--- src/rtl/measure_scheduler.sv ---
// Ranging sequencer: periodic meas_start, timed wait for meas_done, near/far
// hysteresis for presence, object count (binary + BCD) and LCD req/ack update.
module measure_scheduler #(
  parameter int unsigned PERIOD_CYCLES  = 3_000_000,
  parameter int unsigned TIMEOUT_CYCLES = 1_500_000,
  parameter int unsigned NEAR_CM        = 10,
  parameter int unsigned FAR_CM         = 15,
  parameter int unsigned CONFIRM_N      = 3,
  parameter int unsigned COUNT_MAX      = 99
) (
  input  logic        clk,
  input  logic        rst,
  input  logic        enable,
  output logic        meas_start,
  input  logic        meas_done,
  input  logic [15:0] distancia_cm,
  output logic        present,
  output logic [6:0]  count,
  output logic [7:0]  count_bcd,
  output logic        lcd_req,
  input  logic        lcd_ack,
  output logic [7:0]  err_cnt
);
  localparam int unsigned PW = (PERIOD_CYCLES  > 1) ? $clog2(PERIOD_CYCLES)  : 1;
  localparam int unsigned TW = (TIMEOUT_CYCLES > 1) ? $clog2(TIMEOUT_CYCLES) : 1;
  localparam logic [PW-1:0] PER_LAST  = PW'(PERIOD_CYCLES - 1);
  localparam logic [TW-1:0] TMO_LAST  = TW'(TIMEOUT_CYCLES - 1);
  localparam logic [15:0]   NEAR_V    = 16'(NEAR_CM);
  localparam logic [15:0]   FAR_V     = 16'(FAR_CM);
  localparam logic [3:0]    CONF_LAST = 4'(CONFIRM_N - 1);
  localparam logic [6:0]    CMAX      = 7'(COUNT_MAX);

  typedef enum logic [2:0] {S_IDLE, S_START, S_WAIT, S_EVAL, S_HOLD} state_t;

  state_t        state_q, state_d;
  logic [PW-1:0] per_q, per_d;
  logic [TW-1:0] wait_q, wait_d;
  logic [15:0]   dist_q, dist_d;
  logic          tmo_q, tmo_d;
  logic [3:0]    near_q, near_d, far_q, far_d;
  logic          present_q, present_d;
  logic [6:0]    count_q, count_d;
  logic [7:0]    bcd_q, bcd_d;
  logic          pend_q, pend_d;
  logic          req_q, req_d;
  logic [7:0]    err_q, err_d;
  logic          is_near, is_far, pend_set, req_rise;

  // A timed-out sample carries no valid distance and always counts as far.
  assign is_near = !tmo_q && (dist_q != 16'd0) && (dist_q < NEAR_V);
  assign is_far  = tmo_q || (dist_q == 16'd0) || (dist_q >= FAR_V);

  always_comb begin
    state_d   = state_q;
    per_d     = (per_q == PER_LAST) ? '0 : per_q + PW'(1);
    wait_d    = wait_q;
    dist_d    = dist_q;
    tmo_d     = tmo_q;
    near_d    = near_q;
    far_d     = far_q;
    present_d = present_q;
    count_d   = count_q;
    bcd_d     = bcd_q;
    err_d     = err_q;
    pend_set  = 1'b0;

    case (state_q)
      S_IDLE: begin
        per_d = '0;
        if (enable) state_d = S_START;
      end
      S_START: begin
        wait_d  = '0;
        state_d = S_WAIT;
      end
      S_WAIT: begin
        wait_d = wait_q + TW'(1);
        if (meas_done) begin
          dist_d  = distancia_cm;
          tmo_d   = 1'b0;
          state_d = S_EVAL;
        end else if (wait_q == TMO_LAST) begin
          dist_d  = '0;
          tmo_d   = 1'b1;
          if (err_q != 8'hFF) err_d = err_q + 8'd1;
          state_d = S_EVAL;
        end
      end
      S_EVAL: begin
        state_d = S_HOLD;
        if (!present_q) begin
          if (!is_near) begin
            near_d = '0;
          end else if (near_q == CONF_LAST) begin
            present_d = 1'b1;
            near_d    = '0;
            pend_set  = 1'b1;
            if (count_q == CMAX) begin
              count_d = '0;
              bcd_d   = '0;
            end else begin
              count_d = count_q + 7'd1;
              if (bcd_q[3:0] == 4'd9) bcd_d = {bcd_q[7:4] + 4'd1, 4'd0};
              else                    bcd_d = {bcd_q[7:4], bcd_q[3:0] + 4'd1};
            end
          end else begin
            near_d = near_q + 4'd1;
          end
        end else begin
          if (!is_far) begin
            far_d = '0;
          end else if (far_q == CONF_LAST) begin
            present_d = 1'b0;
            far_d     = '0;
          end else begin
            far_d = far_q + 4'd1;
          end
        end
      end
      S_HOLD: begin
        if (per_q == PER_LAST) state_d = enable ? S_START : S_IDLE;
      end
      default: state_d = S_IDLE;
    endcase
  end

  // Increments during an open request only re-arm pending; the LCD reads the live count.
  always_comb begin
    req_rise = !req_q && !lcd_ack && pend_q;
    req_d    = req_q;
    if (req_rise)               req_d = 1'b1;
    else if (req_q && lcd_ack)  req_d = 1'b0;
    pend_d = pend_set | (pend_q & ~req_rise);
  end

  always_ff @(posedge clk or posedge rst) begin
    if (rst) begin
      state_q   <= S_IDLE;
      per_q     <= '0;
      wait_q    <= '0;
      dist_q    <= '0;
      tmo_q     <= 1'b0;
      near_q    <= '0;
      far_q     <= '0;
      present_q <= 1'b0;
      count_q   <= '0;
      bcd_q     <= '0;
      pend_q    <= 1'b0;
      req_q     <= 1'b0;
      err_q     <= '0;
    end else begin
      state_q   <= state_d;
      per_q     <= per_d;
      wait_q    <= wait_d;
      dist_q    <= dist_d;
      tmo_q     <= tmo_d;
      near_q    <= near_d;
      far_q     <= far_d;
      present_q <= present_d;
      count_q   <= count_d;
      bcd_q     <= bcd_d;
      pend_q    <= pend_d;
      req_q     <= req_d;
      err_q     <= err_d;
    end
  end

  assign meas_start = (state_q == S_START);
  assign present    = present_q;
  assign count      = count_q;
  assign count_bcd  = bcd_q;
  assign lcd_req    = req_q;
  assign err_cnt    = err_q;
endmodule

--- config.mk ---
export PLATFORM = asap7
export DESIGN_NAME = measure_scheduler
export DESIGN_NICKNAME = d
export VERILOG_FILES = /design/src/rtl/measure_scheduler.sv
export SDC_FILE = /design/constraint.sdc
export NUM_CORES = 1
export LEC_CHECK = 0
export BUFFER_PORTS_ARGS = -buffer_cell BUFx2_ASAP7_75t_R
export CAP_MARGIN = 20
export CORE_AREA = 0.5 0.5 16.5 12.7
export CORNER = BC
export DETAILED_ROUTE_END_ITERATION = 8
export DIE_AREA = 0 0 17 13.2
export GPL_TIMING_DRIVEN = 1
export SKIP_CTS_REPAIR_TIMING = 1
export SYNTH_ARGS = -nofsm -noshare
export SYNTH_HDL_FRONTEND = slang
export SYNTH_SLANG_ARGS = --single-unit
--- constraint.sdc ---
# times in ps, capacitances in fF
create_clock -name clk -period 440 [get_ports clk]
set_clock_uncertainty 5 [all_clocks]
set_input_delay 44 -clock clk [delete_from_list [all_inputs] [get_ports clk]]
set_output_delay 44 -clock clk [all_outputs]
set_load 1 [all_outputs]
==> reports/metrics.yaml <==
status:
  status: "completed"
clock_tree:
  cts_buffer_depth: 2
  h-tree-depth: 3
  cts_buffers: 9
  cts_tree: "built"
  cts_root_buf: "BUFx4"
  cts.clk_slew.worst_paths_ps: 20
  insertion_delay_ps: 49
  clock-sinks: 97
floorplanning:
  die_height_um: 13.2
  rows: 45
  start_util_pct: 39.0
  core_area_um2: 194
  dieArea_um2: 224
  die_x_um: 17
  io_pins: 47
drt:
  drcViolationCount: 0
  drtPass1Iterations: 4
  avgViaCountPerCell: 7.15
  routedWlPerCell_um: 1.82
  route.m3.wl_um: 645
  vias: 5415
  routed_wl_um: 1370
  m4_length_um: 99
  antenna_left: 0
  drt-m2-wl_um: 599
  initialDrtViolationCount: 110
timing:
  rsz0062_at_grt: "false"
  finalCritPeriodShare_pct: 61.1
  fmax_mhz: 3720
  min_period_ps: 269
  hold_viol_final: 0
  slew_viol_final: 0
  slew_headroom_pct: 57.2
  worstMarginPinSlew_ps: 137
  setup-violations-final: 0
  setup-tns-final_ps: 0
critical_path:
  cp.required_ps: 471
  reg2reg_from: "wait_q[0]"
  crit_type: "reg2reg"
  reg2reg_depth: 5
  endpoint: "err_cnt[4]"
  start_kind: "flip-flop"
  cp-end-kind: "flip-flop"
  setup.worst_path.start: "wait_q[0]"
  critical_path_arrival_ps: 300
  crit_fanout: 9
  regToRegSetupSlack_ps: 171
  r2r-end: "err_cnt[4]"
yosys:
  yosysTopAreaCell: "DFFASRHQNx1"
  synthTopCellsByArea: "DFFASRHQNx1, INVx1, OR4x1"
  ys_types: 31
  synth_top_area_share_pct: 48.8
  syn_inst: 526
  seq_area_frac_synth_pct: 48.8
  yosysWarnings: 1
  synthesis.area_um2: 75.4
  syn_area_per_cell_um2: 0.143
  synth-seq-cells: 97
final_layout:
  diodes: 0
  final_util_pct: 44.3
  fillers: 967
  syn_to_final_growth_pct: 13.8
  stdcell_count: 757
  drive_above_1_share_pct: 20.1
  fin_nets: 685
placement:
  io_buffers: 46
  gp_congestion: 0.531
  hpwl_um: 995
  dpl.cell_count: 737
global_route:
  overflow: 0
  grt_util_m3_pct: 13.9
  m2_usage_pct: 19.5
  grt_pass1_wl_um: 2240
  grt_max_degree: 57
  track_usage_pct: 7.60
  top_usage_layer: "M2"
  grt_pass1_vias: 4702
  use_m4_pct: 2.16
power:
  power_uw: 764
  ir_drop_v: 0.00277
  power_leakage_uw: 0.0380
  powerDensity_nw_per_um2: 8910
worst_hold_path:
  hp-class: "in2reg"
flow_run:
  max_cap_violations: 0
==> layout by cell type, fill, tap and decap left out, drive strengths merged, types with 17 or more instances in the layout <==
| master | netlist | routed |
|---|---|---|
| AO21 | 30 | 30 |
| OR4 | 35 | 35 |
| AO32 | 17 | 17 |
| AND3 | 28 | 28 |
| OR3 | 25 | 25 |
| BUF | 22 | 64 |
| TIEHI | 1 | 97 |
| DFFASRHQN | 97 | 97 |
| OA21 | 24 | 24 |
| INV | 82 | 85 |
| OAI21 | 22 | 22 |
| NAND2 | 26 | 26 |
| OR5 | 21 | 21 |
==> cells in the mapped netlist (all sizes together) <==
library cell   n
AND2          10
AND3          28
AND4          16
AND5           4
AO21          30
AO32          17
AOI21          8
AOI211         2
BUF           22
DFFASRHQN     97
INV           82
NAND2         26
NAND3          1
NOR2          16
NOR3           2
OA21          24
OA211          7
OAI21         22
OAI22          4
OR2           16
OR3           25
OR4           35
OR5           21
TIEHI          1
XNOR2          7
XOR2           3
==> report_power, final <==
part | switching, uW | total, uW | internal (uW)
Clock | 107 | 173 | 65.8
Sequential | 56.3 | 337 | 281
Combinational | 146 | 255 | 108
==> worst min path at each step <==
stage / from / depth (start not counted) / end / slack (ps)
after floorplan: err_cnt[7] / 1 / err_cnt[7] / 33
after detailed placement: pend_q / 1 / lcd_req / 34
after CTS: lcd_ack / 2 / lcd_req / -9
after global routing: distancia_cm[0] / 2 / dist_q[0] / 0.2
final: distancia_cm[13] / 2 / dist_q[13] / 4
after global placement: pend_q / 1 / lcd_req / 33
==> cell families after synthesis <==
family	Yosys count	share of synthesized area, %
flops	97	48.8
compound gates	114	16.3
other cells	1	0.0580
buf+inv	104	7.12
simple gates	200	25.6
xor+xnor	10	2.17
==> per-layer routing <==
| layer | vias to the layer above | part of all wire [%] |
|---|---|---|
| M5 | 0 | 2.2 |
| M7 | - | 0 |
| M4 | 36 | 7.2 |
| M2 | 3078 | 44 |
| M3 | 258 | 47 |
| M6 | 0 | 0 |
| M1 | 2043 | - |
==> per-stage QoR <==
step | instance area (um^2) | setup WS (ps) | hold slack, ps
final | 85.8 | 171 | 3.78
after global routing | 85.8 | 163 | 0.215
after CTS | 85.4 | 172 | -9.23
after detailed placement | 84.0 | 175 | 33.7
after global placement | 84.0 | 179 | 33.4
after floorplan | 79.6 | 185 | 32.7
==> area by class of cell <==
type / count / area [um^2] / area share (%)
clock buffer: 11 / 1.17 / 1.36
clock inverter: 3 / 0.219 / 0.255
inverter: 82 / 3.60 / 4.20
multi-input combinational: 324 / 33.2 / 38.7
sequential: 97 / 36.8 / 42.9
tap: 90 / 2.62 / 3.06
tie: 97 / 4.24 / 4.95
timing repair buffer: 53 / 3.94 / 4.59
==> registers in the layout, indices dropped and copies added, names as in the netlist, 3 cells and up <==
| register | count |
|---|---|
| dist_q | 16 |
| count_bcd | 8 |
| wait_q | 21 |
| count | 7 |
| state_q | 3 |
| near_q | 4 |
| far_q | 4 |
| err_cnt | 8 |
| per_q | 22 |
==> worst max-delay path: stages (launching register included) <==
cell and delay (ps):
DFFASRHQNx1 62, OR5x2 51, OR2x6 24, OR5x1 58, OR4x1 40, XNOR2x1 11
(Power assumes the default switching activity.)
